$ cat src/rtl/div_unit.sv
// ---------------------------------------------------------------------------
// div_unit
//   Iterative RV32M divide/remainder unit (DIV, DIVU, REM, REMU).
//   Restoring division on unsigned magnitudes produces one quotient bit per
//   cycle. Sign fixup is applied when the result is registered on entry to
//   DONE. Divide-by-zero and signed overflow return fixed values.
//
//   Build option:
//     DIV_EARLY_OUT_EN - when defined, special cases go IDLE->DONE directly
//                        at the accepting edge. valid is then high in the very
//                        next cycle, and busy is high for that DONE cycle only.
//                        When undefined, special cases take the full
//                        WIDTH+1 latency and return the same values.
//
//   Ports:
//     clk       in   clock, posedge
//     rst       in   asynchronous reset, active-high
//     start     in   request, sampled only in IDLE
//     op        in   00 DIV, 01 DIVU, 10 REM, 11 REMU
//     rs1_data  in   dividend
//     rs2_data  in   divisor
//     rd_in     in   destination index, captured with the request
//     busy      out  high in CALC and DONE
//     valid     out  one-cycle pulse in DONE
//     result    out  quotient or remainder, held until the next result
//     rd_out    out  captured rd_in, held like result
// ---------------------------------------------------------------------------
module div_unit #(
    parameter int WIDTH = 32,
    parameter int DEPTH = 5
) (
    input  logic             clk,
    input  logic             rst,
    input  logic             start,
    input  logic [1:0]       op,
    input  logic [WIDTH-1:0] rs1_data,
    input  logic [WIDTH-1:0] rs2_data,
    input  logic [DEPTH-1:0] rd_in,
    output logic             busy,
    output logic             valid,
    output logic [WIDTH-1:0] result,
    output logic [DEPTH-1:0] rd_out
);

    localparam int CW = (WIDTH > 1) ? $clog2(WIDTH) : 1;

    // state | meaning
    // IDLE  | waiting for start
    // CALC  | one restoring step per cycle, then one fixup cycle (fin_q)
    // DONE  | result registered, valid pulse
    typedef enum logic [1:0] {
        IDLE = 2'd0,
        CALC = 2'd1,
        DONE = 2'd2
    } state_t;

    state_t           state_q, state_d;
    logic [CW-1:0]    cnt_q, cnt_d;
    logic             fin_q, fin_d;
    logic             rem_sel_q, rem_sel_d;
    logic [DEPTH-1:0] rd_q, rd_d;
    logic [WIDTH-1:0] dvs_q, dvs_d;
    logic [WIDTH-1:0] quo_q, quo_d;
    logic [WIDTH:0]   rem_q, rem_d;
    logic             qneg_q, qneg_d;
    logic             rneg_q, rneg_d;
    logic             special_q, special_d;
    logic [WIDTH-1:0] spec_val_q, spec_val_d;
    logic [WIDTH-1:0] result_q, result_d;
    logic [DEPTH-1:0] rd_out_q, rd_out_d;
    logic             busy_q, busy_d;
    logic             valid_q, valid_d;

    logic             is_signed;
    logic             a_neg, b_neg;
    logic [WIDTH-1:0] mag_a, mag_b;
    logic             div0, ovf, special_in;
    logic [WIDTH-1:0] spec_val_in;
    logic [WIDTH:0]   shifted, diff;
    logic [WIDTH-1:0] res_quo, res_rem;

    localparam logic [WIDTH-1:0] INT_MIN = {1'b1, {(WIDTH-1){1'b0}}};

    always_comb begin
        is_signed   = ~op[0];
        a_neg       = is_signed & rs1_data[WIDTH-1];
        b_neg       = is_signed & rs2_data[WIDTH-1];
        mag_a       = a_neg ? -rs1_data : rs1_data;
        mag_b       = b_neg ? -rs2_data : rs2_data;
        div0        = (rs2_data == '0);
        ovf         = is_signed & (rs1_data == INT_MIN) & (rs2_data == '1);
        special_in  = div0 | ovf;
        if (div0) begin
            spec_val_in = op[1] ? rs1_data : '1;
        end else begin
            spec_val_in = op[1] ? '0 : INT_MIN;
        end

        // Shift in the next dividend bit, then trial-subtract the divisor.
        // A clear top bit of diff means the subtraction did not underflow.
        shifted = (rem_q << 1) | {{WIDTH{1'b0}}, quo_q[WIDTH-1]};
        diff    = shifted - {1'b0, dvs_q};

        res_quo = qneg_q ? -quo_q : quo_q;
        res_rem = rneg_q ? -rem_q[WIDTH-1:0] : rem_q[WIDTH-1:0];

        state_d    = state_q;
        cnt_d      = cnt_q;
        fin_d      = fin_q;
        rem_sel_d  = rem_sel_q;
        rd_d       = rd_q;
        dvs_d      = dvs_q;
        quo_d      = quo_q;
        rem_d      = rem_q;
        qneg_d     = qneg_q;
        rneg_d     = rneg_q;
        special_d  = special_q;
        spec_val_d = spec_val_q;
        result_d   = result_q;
        rd_out_d   = rd_out_q;
        busy_d     = busy_q;
        valid_d    = 1'b0;

        case (state_q)
            IDLE: begin
                if (start) begin
                    rem_sel_d  = op[1];
                    rd_d       = rd_in;
                    dvs_d      = mag_b;
                    quo_d      = mag_a;
                    rem_d      = '0;
                    qneg_d     = a_neg ^ b_neg;
                    rneg_d     = a_neg;
                    special_d  = special_in;
                    spec_val_d = spec_val_in;
                    cnt_d      = '0;
                    fin_d      = 1'b0;
                    busy_d     = 1'b1;
                    state_d    = CALC;
`ifdef DIV_EARLY_OUT_EN
                    if (special_in) begin
                        state_d  = DONE;
                        valid_d  = 1'b1;
                        result_d = spec_val_in;
                        rd_out_d = rd_in;
                    end
`endif
                end
            end
            CALC: begin
                if (fin_q) begin
                    state_d  = DONE;
                    valid_d  = 1'b1;
                    rd_out_d = rd_q;
                    if (special_q) begin
                        result_d = spec_val_q;
                    end else begin
                        result_d = rem_sel_q ? res_rem : res_quo;
                    end
                end else begin
                    if (diff[WIDTH] == 1'b0) begin
                        rem_d = diff;
                        quo_d = {quo_q[WIDTH-2:0], 1'b1};
                    end else begin
                        rem_d = shifted;
                        quo_d = {quo_q[WIDTH-2:0], 1'b0};
                    end
                    if (cnt_q == CW'(WIDTH - 1)) begin
                        cnt_d = '0;
                        fin_d = 1'b1;
                    end else begin
                        cnt_d = cnt_q + 1'b1;
                    end
                end
            end
            DONE: begin
                state_d = IDLE;
                busy_d  = 1'b0;
                fin_d   = 1'b0;
            end
            default: begin
                state_d = IDLE;
                busy_d  = 1'b0;
            end
        endcase
    end

    always_ff @(posedge clk or posedge rst) begin
        if (rst) begin
            state_q    <= IDLE;
            cnt_q      <= '0;
            fin_q      <= 1'b0;
            rem_sel_q  <= 1'b0;
            rd_q       <= '0;
            dvs_q      <= '0;
            quo_q      <= '0;
            rem_q      <= '0;
            qneg_q     <= 1'b0;
            rneg_q     <= 1'b0;
            special_q  <= 1'b0;
            spec_val_q <= '0;
            result_q   <= '0;
            rd_out_q   <= '0;
            busy_q     <= 1'b0;
            valid_q    <= 1'b0;
        end else begin
            state_q    <= state_d;
            cnt_q      <= cnt_d;
            fin_q      <= fin_d;
            rem_sel_q  <= rem_sel_d;
            rd_q       <= rd_d;
            dvs_q      <= dvs_d;
            quo_q      <= quo_d;
            rem_q      <= rem_d;
            qneg_q     <= qneg_d;
            rneg_q     <= rneg_d;
            special_q  <= special_d;
            spec_val_q <= spec_val_d;
            result_q   <= result_d;
            rd_out_q   <= rd_out_d;
            busy_q     <= busy_d;
            valid_q    <= valid_d;
        end
    end

    assign busy   = busy_q;
    assign valid  = valid_q;
    assign result = result_q;
    assign rd_out = rd_out_q;

endmodule
$ cat config.mk
export PLATFORM = ihp-sg13g2
export DESIGN_NAME = div_unit
export DESIGN_NICKNAME = d
export VERILOG_FILES = /design/src/rtl/div_unit.sv
export SDC_FILE = /design/constraint.sdc
export NUM_CORES = 1
export LEC_CHECK = 0
export ABC_AREA = 1
export BUFFER_PORTS_ARGS = -buffer_cell sg13g2_buf_2
export CORE_MARGIN = 20
export CORE_UTILIZATION = 54
export CTS_BUF_LIST = sg13g2_buf_4
export DETAILED_ROUTE_END_ITERATION = 12
export PLACE_DENSITY_LB_ADDON = 0.05
export SYNTH_ARGS = -nofsm -noshare
export SYNTH_HDL_FRONTEND = slang
export SYNTH_SLANG_ARGS = --single-unit
$ cat constraint.sdc
create_clock -name clk -period 4.3 [get_ports clk]
set_input_delay 0.215 -clock clk [delete_from_list [all_inputs] [get_ports clk]]
set_output_delay 0.215 -clock clk [all_outputs]
set_load 0.02 [all_outputs]
Word level (Yosys, flattened, before mapping). Cells that the tools add are included.

Flip-flop bits (word level): 184. Output and inout port bits: 39. Word-level logic and storage cells: 81.

Reduce and logical (&&, ||, !) cells: 10. Eq/ne operators: 8. Add/sub/neg operators: 6. Bitwise gates (word level): 9. Multiplexer cells: 32.

Operators with widths (count): $mux W32 (14); $neg A32 Y32 (4); $pmux W32 S2 (2); $eq A32 B32 Y1 const B (2); $or A33 B1 Y33 (1); $sub A33 B32 Y33 (1); $logic_not A32 Y1 (1); $mux W5 (3); $pmux W5 S2 (1); $reduce_and A2 Y1 (5); $mux W1 (7); $ne A2 B2 Y1 const B (3); $add A5 B1 Y5 const B (1); $eq A5 B5 Y1 const B (1); $and A1 B1 Y1 (4); $mux W2 (2); $pmux W2 S2 (1); $pmux W1 S3 (1); $reduce_and A3 Y1 (1); $reduce_bool A3 Y1 (1); $eq A2 B1 Y1 const B (1); $eq A2 B2 Y1 const B (1); $logic_not A2 Y1 (1); $not A1 Y1 (2); 4 further kinds (4).

Logic depth before layout (Yosys ltp). Gate-level depths: netlist (run 1).

Depth after elaboration: 5. Mapped depth: 42.

Worst setup path after synthesis (run 1). OpenSTA, ideal clock, no wires.

Path type: in2reg. Start: input rs2_data[0]. End: register spec_val_q[20]. Library setup time: 126 ps. Data required time: 4174 ps. Path buffers: 1. Path slack: 1150 ps. Stages: 34. Arrival time: 3024 ps. Cell sequence: inv_4 nand3b_1 nand2b_2 nor3_1 nand3b_1 nand2b_2 nor2_2 inv_2 nor3_1 nand2b_2 nor2_1 inv_2 nor2_2 inv_2 nor3_1 nand2_2 nor2_1 inv_1 nor2_2 inv_2 nor3_1 nand2b_2 nor2_1 inv_2 nor2_2 inv_2 nor3_1 nand2b_2 nor2_2 nand2b_2 nor3_2 buf_4 nand3_1 o21ai_1.

RTL lines: start, declared (RTL line 37) `input logic [WIDTH-1:0] rs2_data,`; end signal, assigned (RTL line 218) `spec_val_q <= spec_val_d;`; end, declared (RTL line 68) `logic [WIDTH-1:0] spec_val_q, spec_val_d;`.

==> results.txt, run 1 <==
* Status: complete, but fails checks
- Violated checks: max-fanout violations
- Ranked by instance count, the synthesized netlist is headed by sg13g2_nand2_1 (327), sg13g2_nand3_1 (202), sg13g2_o21ai_1 (201).
- Pre-CTS setup slack: 0.472 ns
- First-pass iteration count of the detailed router: 5
- The worst hold path passes through 3 cells.
- Number of design rule violations left after detail routing: 0
* Critical register-to-register path endpoint: result[31]$_DFFE_PP0P_
* Final Wtd Congestion: 0.511
* Peak supply drop: 6.93 mV
- Together, buffers and inverters on the worst path number 12.
- Maximum clock skew at final layout: 0.0138 ns
- Resize count post-CTS: 0
* Antenna violation net count after detailed routing: 0
- Synthesized Nets: 1869
- Worst setup SP type: input pin
* Sequential share of the synthesized area: 39.2%
- Count of filler cells inserted in the layout: 2407
* Avg Cell Area, Syn: 12.8 µm²
* Worst hold slack: 0.0434 ns
- Number of different library cells in the post-synthesis netlist: 35
- Of all nets on the critical path, the largest fanout is 6.
- Dividing the detail-routed via count by the number of cells gives 6.11.
- Summing over every cut layer, the via total after detailed routing is 12.4k.
* Flop-to-flop setup slack: 0.68 ns
- Fraction of layout instances using a drive strength above 1: 12.4%
- Crit path capture type: flip-flop
- In this run the deepest clock path goes through 3 buffers.
- For this run, the leading register cell type out of synthesis is sg13g2_dfrbpq_1.
* Netlist area before placement: 23000 µm²
- Ports placed on the boundary: 113
- Among all stages on the critical path, the largest delay is contributed by sg13g2_dlygate4sd3_1.
* Gate Count Post-Synth: 1795
- Portion of synthesized cell area occupied by the leading cell type: 39.2%
* Clock-pin slew on the worst setup and hold paths: 0.05 ns
- Final Hold Fails: 0
- In the final timing run, aggregate negative setup slack is 0 ns.
- Required time at the endpoint of the critical path: 4.56 ns
- Initial antenna violation count: 0
- Buffers placed on the I/O ports in this run total 112.
- The die is 246 µm wide.
* Cell types occupying the most area after synthesis: sg13g2_dfrbpq_1 (39%), sg13g2_nand2_1 (10%), sg13g2_nand3_1 (8.0%)
* Number of post-CTS setup repair buffers: 0
- Count of routing violations after the opening detailed-route iteration: 563
- Period minus WS final: 3.85 ns
* Worst-case reg-to-reg path depth: 39
- For this block, the routed nets add up to 47600 µm of wire.
- The biggest area contributor in the post-synthesis netlist is sg13g2_dfrbpq_1.
- Synthesis-stage register bit count: 184
- Core area: 41300 µm²
- Aggregate global routing overflow: 0
- The design received a total of 0 well taps at floorplan.
* Max-slew violation total from the final report: 0
- Post-detail-place hpwl: 38300 µm
- Post-layout worst setup margin: 0.447 ns
* H-tree levels: 5
- Critical path depth in cells: 37
* Static Leakage: 1100 nW
- The clock reaches the later pin of the worst-skew pair after 0.40 ns.
* Ratio of total power to cell area: 323 nW/µm²
- Max Cap Violations: 0
* Largest net degree at the start of global routing: 17
* Share of the clock period used by the worst path: 89.6%
* Global router's overall resource usage: 10.4%
- Counting the buffers created by CTS gives 49.
- Effective utilization at floorplan: 55.8%
* CTS tree: built
- Diodes inserted: 0
- Clock sink total: 184
- At the pin with the least slew margin, the transition time is 0.499 ns.
- Mean routed wirelength per cell: 23.6 µm
- Endpoint of the worst setup timing path: spec_val_q[0]$_DFFE_PP0P_
* Startpoint of the most critical register-to-register path: quo_q[0]$_DFFE_PP0P_
* Final total power: 8.06 mW
- Tracing the worst setup path back leads to its startpoint at rs2_data[0].
- Y dimension of the die: 246 µm
- In this design, the largest share of critical-path delay is due to simple AND/OR/NAND/NOR gates.
* Area Growth Syn to Fin: 8.47%
* RSZ-0062 raised after global routing: false
- Setup violations remaining at the end of the flow were counted as 0.
- Row generation in the floorplan step produced 53 rows.
* Data arrival time of the critical path: 4.12 ns
- The min-delay analysis places its worst path in the category input pin to flip-flop.
- Number of warnings reported in the yosys synthesis log: 1
* Setup Crit Path Kind: input pin to flip-flop
- The number of global-route vias before repair came to 12.4k.
* Slew margin rel.: 80.1%
- The die covers 60700 µm².
- Largest stage delay, worst path: 0.36 ns
* Leading cell type by number of instances after synthesis: sg13g2_nand2_1
- The final layout contains 2090 nets.
- Max-fanout violation count: 1
* First-pass GRT wire length: 77000 µm
- Library cell used as clock root buffer: sg13g2_buf_4
- Top achievable clock speed: 260 MHz
-- per-layer routing --
metal   wire length [µm]  global-route usage, %  vias to the layer above
Metal5                12                      0                        -
Metal4              1730                 0.0428                        4
Metal3             20000                   15.9                      294
Metal2             25900                   27.0                     5542
Metal1                 -                      -                     6510
-- layout by cell type, fill, tap and decap left out, drive strengths merged --
| cell | Yosys | routed |
|---|---|---|
| inv | 197 | 205 |
| a22oi | 21 | 21 |
| and3 | 2 | 2 |
| a221oi | 1 | 1 |
| nor4 | 2 | 2 |
| xnor2 | 38 | 38 |
| nand4 | 25 | 25 |
| nor2 | 145 | 145 |
| and2 | 2 | 2 |
| a21o | 5 | 5 |
| buf | 110 | 325 |
| nand3b | 38 | 38 |
| xor2 | 15 | 15 |
| nand2 | 342 | 342 |
| mux2 | 2 | 2 |
| nand2b | 55 | 55 |
| a21oi | 179 | 179 |
| nor2b | 14 | 14 |
| nor3 | 13 | 13 |
| nand3 | 202 | 202 |
| dlygate4sd3 | 0 | 6 |
| o21ai | 201 | 201 |
| dfrbpq | 184 | 184 |
-- power by group --
part,internal (mW),switching [mW],total (mW)
sequential,3.29,0.360,3.65
combinational,1.33,2.21,3.55
clock,0.423,0.435,0.860
-- per-stage QoR --
stage          instances  cell area [µm²]  utilization, %
3_3_place_gp        1959            24100            58.4
5_1_grt             2022            25000            60.5
6_report            2022            25000            60.5
4_1_cts             2022            25000            60.5
2_1_floorplan       1795            23000               -
3_5_place_dp        1959            24100            58.4
-- worst min-delay path, delay by kind of cell --
kind | cells | cell delay, ns
buf+inv | 1 | 0.08
simple gates | 1 | 0.06
compound gates | 1 | 0.04
-- sequential cells by signal, summed over array words and instances (netlist names) --
signal      cells
dvs_q          32
quo_q          32
rem_q          32
result         32
spec_val_q     32
cnt_q           5
rd_out          5
rd_q            5
state_q         2
busy            1
fin_q           1
qneg_q          1
rem_sel_q       1
rneg_q          1
special_q       1
valid           1
-- logic make-up after synthesis --
logic type      Yosys count  share of synthesized area, %
xor+xnor                 53                          3.34
flops                   184                          39.2
buf+inv                 309                          9.90
simple gates            840                          31.0
mux                       2                         0.158
compound gates          407                          16.4
-- what timing repair did --
| action | in CTS | in global routing |
|---|---|---|
| setup endpoints to repair | 0 | 0 |
| hold endpoints to repair | 6 | 0 |
| hold buffers | 6 | 0 |
-- final cells by class --
| cell class | instances | area [µm²] | area share, % |
|---|---|---|---|
| multi-input combinational | 1302 | 11700 | 47.0 |
| sequential | 184 | 9010 | 36.1 |
| timing repair buffer | 282 | 2310 | 9.25 |
| inverter | 197 | 1160 | 4.66 |
| clock buffer | 49 | 711 | 2.85 |
| clock inverter | 8 | 43.5 | 0.174 |
-- worst min path at each step --
stage,end,from,slack [ns]
after floorplan,cnt_q[4]$_DFFE_PP0P_,cnt_q[4]$_DFFE_PP0P_,0.27
after global placement,result[8]$_DFFE_PP0P_,result[8]$_DFFE_PP0P_,0.28
after detailed placement,result[6]$_DFFE_PP0P_,result[6]$_DFFE_PP0P_,0.28
after CTS,dvs_q[29]$_DFFE_PP0P_,rs2_data[29],0.02
after global routing,dvs_q[18]$_DFFE_PP0P_,rs2_data[18],0.02
final,rem_sel_q$_DFFE_PP0P_,op[1],0.04
(Power assumes the default switching activity.)
==> run 2: changes to the inputs <==
--- a/config.mk
+++ b/config.mk
@@ -11,7 +11,7 @@
 export CORE_UTILIZATION = 54
 export CTS_BUF_LIST = sg13g2_buf_4
 export DETAILED_ROUTE_END_ITERATION = 12
-export PLACE_DENSITY_LB_ADDON = 0.05
+export PLACE_DENSITY_LB_ADDON = 0.08
 export SYNTH_ARGS = -nofsm -noshare
 export SYNTH_HDL_FRONTEND = slang
 export SYNTH_SLANG_ARGS = --single-unit
==> run 2 against run 1 <==
- the run still ends with max-fanout violations unresolved
- power rose by 0.29%
- sequential power barely moved
- hold slack got worse by 0.0024 ns
- clock skew fell by 0.0045 ns
- clock power rose by 0.9%
- combinational power barely moved
- final area rose by 0.16%
- critical path type unchanged
==> results.txt, run 2 (synthesis gave the netlist of run 1 again) <==
* CTS tree: built
- Aggregate global routing overflow: 0
* H-tree levels: 5
- The congestion estimate from routability-driven global placement came to 0.501.
* Y dimension of the die: 246 µm
- Status: complete, but fails checks
- CTS placed an instance of sg13g2_buf_4 at the clock tree root.
- Area Growth Syn to Fin: 8.64%
- For this run, the slowest stage of the critical path takes 0.36 ns.
- First-pass iteration count of the detailed router: 5
* Mean routed wirelength per cell: 23.8 µm
- Share of the clock period used by the worst path: 88.0%
- Fill cells in the final layout number 2423.
* Number of design rule violations left after detail routing: 0
- Of the total power, the share spent switching nets is 37.5%.
- The worst hold path begins at op[1].
- Global routing used 10.4% of the available tracks.
- Fraction of layout instances using a drive strength above 1: 12.3%
- Critical register-to-register path endpoint: result[31]$_DFFE_PP0P_
- The repair_antennas step left the layout with diodes totalling 0.
- Final-stage net count: 2093
- Entering global routing, the biggest net connects 17 pins.
- After clock tree synthesis, the clock-pin slew on the worst setup and hold paths is 0.05 ns.
* Sequential group share of total power: 45.2%
- Slew @ Worst Pin: 0.610 ns
- Sequential cell area: 9010 µm²
* Area of the die: 60700 µm²
- Initial antenna violation count: 0
* Peak supply drop: 5.13 mV
- Summing over every cut layer, the via total after detailed routing is 12.4k.
- Post-detail-place hpwl: 38600 µm
- Core area: 41300 µm²
- Largest fanout of any net on the critical path: 8
- RSZ-0062 raised after global routing: false
* Max Buffers Root-to-Sink: 3
- Required time at the endpoint of the critical path: 4.57 ns
- During placement, the flow inserted port buffers numbering 112.
* Data arrival time of the critical path: 4.05 ns
- Cells fill 60.6% of the core in the end.
* Internal portion of total power: 5.05 mW
- Static Leakage: 1100 nW
* Clock sink total: 184
* Clk pwr share: 10.7%
- Counting instances, the worst hold path has a depth of 3.
* Number of post-CTS setup repair buffers: 0
- After the first detailed-routing iteration, the DRC count stood at 649.
* Routed wire length: 48100 µm
* Combinational power share: 44.1%
- Most common library cell in the layout ignoring fill and taps: sg13g2_nand2_1
- After detailed routing, the number of vias per cell comes to 6.11.
- The checks that failed: max-fanout violations.
- For the worst flop-to-flop path, the logic depth is 39.
- Most used cells in the layout excluding fill and tap cells: sg13g2_nand2_1 (327), sg13g2_nand3_1 (202), sg13g2_o21ai_1 (201)
- Max stage delay cell, worst path: sg13g2_dlygate4sd3_1
- Gates resized during post-CTS repair numbered 0.
- Area of the multi-input gates: 11700 µm²
- Max-slew violation total from the final report: 0
- Setup violations remaining at the end of the flow were counted as 0.
- The setup path with the least slack is of type input pin to flip-flop.
- For the final routed database, the setup TNS stands at 0 ns.
- Summed over all nets, the switching power comes to 3.03 mW.
- Top achievable clock speed: 264 MHz
- Across the routed clock network, the largest skew measured is 0.00933 ns.
- Crit path capture type: flip-flop
- Standard-cell rows: 53
- Ports placed on the boundary: 113
* Vias in the first global route: 12.4k
- Slew margin rel.: 75.7%
- Antenna violation net count after detailed routing: 0
* Clock latency on the worst-skew pair: 0.41 ns
- The clock period could shrink to 3.79 ns.
- The first global-routing pass estimated 76600 µm of wire.
- Hold buffers post-CTS: 6
* Startpoint of the most critical register-to-register path: quo_q[1]$_DFFE_PP0P_
- The initial utilization of the core area, before any placement, comes to 55.8%.
- Across the run, the number of max-cap violations was 0.
* Worst setup SP type: input pin
- In this run the worst hold path is classified as input pin to flip-flop.
- The max-fanout violation count was 1.
- From left edge to right edge, the die measures 246 µm.
- N_taps: 0
- Number of buffers inserted during clock tree synthesis: 49
- The worst register-to-register path has a setup slack of 0.54 ns.
- The worst hold path terminates at rem_sel_q$_DFFE_PP0P_.
* Ratio of total power to cell area: 323 nW/µm²
* Final Hold Fails: 0
## run 2: final cells by class
type,count,share of cell area [%]
clock inverters,8,0.174
repair buffers,285,9.39
clock buffers,49,2.85
multi-input cells,1302,46.9
flip-flops and latches,184,36.1
inverters,197,4.65
## run 2: through the flow
step	worst slack [ns]	hold WS (ns)	area (µm²)	cells	total power [mW]
floorplan	0.754	0.268	23000	1795	6.29
global placement	0.736	0.277	24100	1960	7.15
detailed placement	0.559	0.281	24100	1960	7.22
CTS	0.594	0.00179	25000	2023	8.09
global route	0.125	0.00612	25000	2025	8.67
finish	0.515	0.0410	25000	2025	8.08
## run 2: worst max path at each step
stage,slack (ns),end,startpoint,cells after the start
3_5_place_dp,0.56,spec_val_q[18]$_DFFE_PP0P_,rs2_data[1],36
2_1_floorplan,0.75,busy$_DFFE_PP0P_,rst,1
4_1_cts,0.59,result[31]$_DFFE_PP0P_,quo_q[1]$_DFFE_PP0P_,39
6_report,0.51,spec_val_q[18]$_DFFE_PP0P_,rs2_data[0],37
5_1_grt,0.12,result[31]$_DFFE_PP0P_,quo_q[1]$_DFFE_PP0P_,39
3_3_place_gp,0.74,spec_val_q[17]$_DFFE_PP0P_,rs2_data[0],36
## run 2: metal layers
metal	vias up	wire, µm	track usage (%)
Metal1	6511	-	-
Metal2	5584	26200	26.9
Metal5	-	0	0
Metal4	0	1750	0.121
Metal3	276	20200	15.8
## run 2: worst max-delay path: cells and delay by family
kind                   cells  cell delay [ns]
AO/OA/AOI/OAI              1             0.06
buffers and inverters     12             1.15
AND/OR/NAND/NOR           24             2.64
## run 2: power groups by stage
stage	Combinational, mW	Clock, mW	Sequential (mW)
after global routing	4.02	0.948	3.71
after floorplan	2.65	0	3.64
after global placement	3.48	0	3.67
after CTS	3.56	0.875	3.65
after detailed placement	3.54	0	3.68
final	3.56	0.868	3.65
==> run 3: changes to the inputs <==
--- a/config.mk
+++ b/config.mk
@@ -8,7 +8,7 @@
 export ABC_AREA = 1
 export BUFFER_PORTS_ARGS = -buffer_cell sg13g2_buf_2
 export CORE_MARGIN = 20
-export CORE_UTILIZATION = 54
+export CORE_UTILIZATION = 50
 export CTS_BUF_LIST = sg13g2_buf_4
 export DETAILED_ROUTE_END_ITERATION = 12
 export PLACE_DENSITY_LB_ADDON = 0.08
==> constraint.sdc (replaced) <==
create_clock -name clk -period 4.6 [get_ports clk]
set_input_delay 0.23 -clock clk [delete_from_list [all_inputs] [get_ports clk]]
set_output_delay 0.23 -clock clk [all_outputs]
set_load 0.02 [all_outputs]
==> run 3 against run 2 <==
- the flow still finishes with violations (max-fanout violations)
- hold slack gained 0.0037 ns
- register-to-register slack better by 0.39 ns
- via count fell by 2.3%
- clock-buffer cell count did not move
- critical path type is now flip-flop to flip-flop
- die area grew 6.7%
- largest cell class unchanged
- critical endpoint is now rem_q[31]$_DFFE_PP0P_
- non-clock buffer count fell by 2
- highest routed layer is now Metal5
==> results.txt, run 3 (synthesis gave the netlist of run 1 again) <==
* Library cell used as clock root buffer: sg13g2_buf_4
- Summed over all cells, the static leakage comes to 1350 nW.
- Placed Instances: 1960
- The flow ran to the end, but the final reports show violations.
- Diodes inserted: 0
* Largest net degree at the start of global routing: 17
- Die outline width: 255 µm
- TritonCTS built the clock tree.
- Routed length on Metal3: 20000 µm
- Area of the die: 64800 µm²
- Dividing the detail-routed wire length by the instance count gives 23.9 µm.
- N_taps: 0
- I/O Buffers: 112
- The clock period could shrink to 3.67 ns.
- Largest stage delay, worst path: 0.21 ns
* Sum Neg Setup Slack: 0 ns
- Number of buffers and inverters on the critical path: 3
- The core region is 45300 µm².
- In this run the worst hold path is classified as input pin to flip-flop.
* Number of design rule violations left after detail routing: 0
- After floorplanning, the core was divided into 56 placement rows.
- Measured along the y axis, the die boundary spans 255 µm.
- Compared with the post-synthesis result, the final layout area differs by 8.49%.
* Worst-case reg-to-reg path depth: 41
* Post-detail-place hpwl: 39100 µm
- The final max-slew violation count was 0.
* Ports placed on the boundary: 113
* Antenna violation net count after detailed routing: 0
* Worst setup SP type: flip-flop
* Final-stage net count: 2091
* Cell occurring most often along the worst timing path: sg13g2_nand2_1
* Initial antenna violation count: 0
* Most used cells in the layout excluding fill and tap cells: sg13g2_nand2_1 (327), sg13g2_nand3_1 (202), sg13g2_o21ai_1 (201)
* Critical path depth in cells: 41
- The setup path with the least slack is of type flip-flop to flip-flop.
- After detailed routing, the wire length on Metal2 is 27400 µm.
- Number of buffers inserted during clock tree synthesis: 49
- The worst hold path passes through 3 cells.
- Metal4 Routed Length: 912 µm
- The number of global-route vias before repair was 12.3k.
* Required time at the endpoint of the critical path: 4.87 ns
- Data arrival time of the critical path: 3.94 ns
* Clock-pin slew on the worst setup and hold paths: 0.04 ns
* Via-to-Cell Ratio: 5.98
* Top achievable clock speed: 272 MHz
- Family with the most delay on the worst path: simple AND/OR/NAND/NOR gates
* Fin cells: 2023
- In the finished design, the share of the clock period the worst path needs comes to 79.8%.
- Slew @ Worst Pin: 0.545 ns
* Fraction of layout instances using a drive strength above 1: 12.3%
- Global router's overall resource usage: 9.89%
- Setup violations remaining at the end of the flow were counted as 0.
- Setup repair after global routing left no endpoint under its margin.
- STA classifies the critical path endpoint as a flip-flop.
- First-pass iteration count of the detailed router: 5
* Peak supply drop: 17.3 mV
* Max Buffers Root-to-Sink: 3
* Number of post-CTS setup repair buffers: 0
- On the critical path, the stage with the largest delay is an instance of sg13g2_nand3_1.
- H-tree levels: 5
* Final Wtd Congestion: 0.493
- In this run the worst path has a maximum fanout of 8.
- Once the floorplan was initialized, standard cells occupied 50.8% of the core.
* First-pass GRT wire length: 77200 µm
* Count of filler cells inserted in the layout: 2740
- Clock sink total: 184
- Max-fanout violation count: 1
* Clock latency on the worst-skew pair: 0.40 ns
- Max Cap Violations: 0
- Slew margin rel.: 78.3%
- The final hold violation count came to 0.
- Maximum clock skew at final layout: 0.0104 ns
- After detailed routing, the total wire length is 48300 µm.
- Ratio of total power to cell area: 302 nW/µm²
* Most common library cell in the layout ignoring fill and taps: sg13g2_nand2_1
- Count of routing violations after the opening detailed-route iteration: 568
- Aggregate global routing overflow: 0
- Number of vias in the routed layout: 12.1k
* Violated checks: max-fanout violations
[run 3: repair_timing]
| item | in CTS | in global routing |
|---|---|---|
| hold buffers | 4 | 2 |
| endpoints found under the hold margin | 4 | 2 |
| resized for setup | 0 | 0 |
[run 3: metal layers]
layer | part of all wire [%] | track usage, % | vias to the layer above
Metal1 | - | - | 6511
Metal5 | 0.052 | 0 | -
Metal4 | 1.9 | 0 | 2
Metal2 | 57 | 25.7 | 5414
Metal3 | 41 | 15.0 | 162
[run 3: cell type report]
type	count	area (µm²)	share of cell area, %
timing repair buffer	283	2310	9.27
sequential	184	9010	36.1
clock buffer	49	711	2.85
clock inverter	8	43.5	0.174
multi-input combinational	1302	11700	46.9
inverter	197	1160	4.66
[run 3: worst paths after layout]
kind,start,endpoint,slack (ns)
min in group asynchronous,rst,rd_out[0]$_DFFE_PP0P_,0.15
setup reg to reg,quo_q[31]$_DFFE_PP0P_,rem_q[31]$_DFFE_PP0P_,0.93
setup / recovery,quo_q[31]$_DFFE_PP0P_,rem_q[31]$_DFFE_PP0P_,0.93
hold / removal,rs2_data[0],dvs_q[0]$_DFFE_PP0P_,0.04
max in group asynchronous,rst,rem_q[6]$_DFFE_PP0P_,3.20
hold reg to reg,result[3]$_DFFE_PP0P_,result[3]$_DFFE_PP0P_,0.29
[run 3: per-stage QoR]
step / power, mW / hold WS (ns) / area, µm² / util (%) / setup slack [ns]
finish: 7.54 / 0.0447 / 25000 / 55.1 / 0.930
global route: 8.13 / 0.00680 / 25000 / 55.1 / 0.416
CTS: 7.57 / 0.00422 / 24900 / 55.0 / 0.938
detailed placement: 6.76 / 0.281 / 24100 / 53.2 / 0.560
global placement: 6.71 / 0.277 / 24100 / 53.2 / 0.780
floorplan: 5.88 / 0.268 / 23000 / - / 1.04
[run 3: worst min-delay path, cell delays in order]
cell and delay, ns:
sg13g2_buf_2 0.07, sg13g2_inv_4 0.03, sg13g2_a21oi_1 0.06
[run 3: where the power goes]
part / switching (mW) / internal [mW]
sequential: 0.340 / 3.08
combinational: 2.07 / 1.25
clock: 0.410 / 0.396
total: 2.82 / 4.72
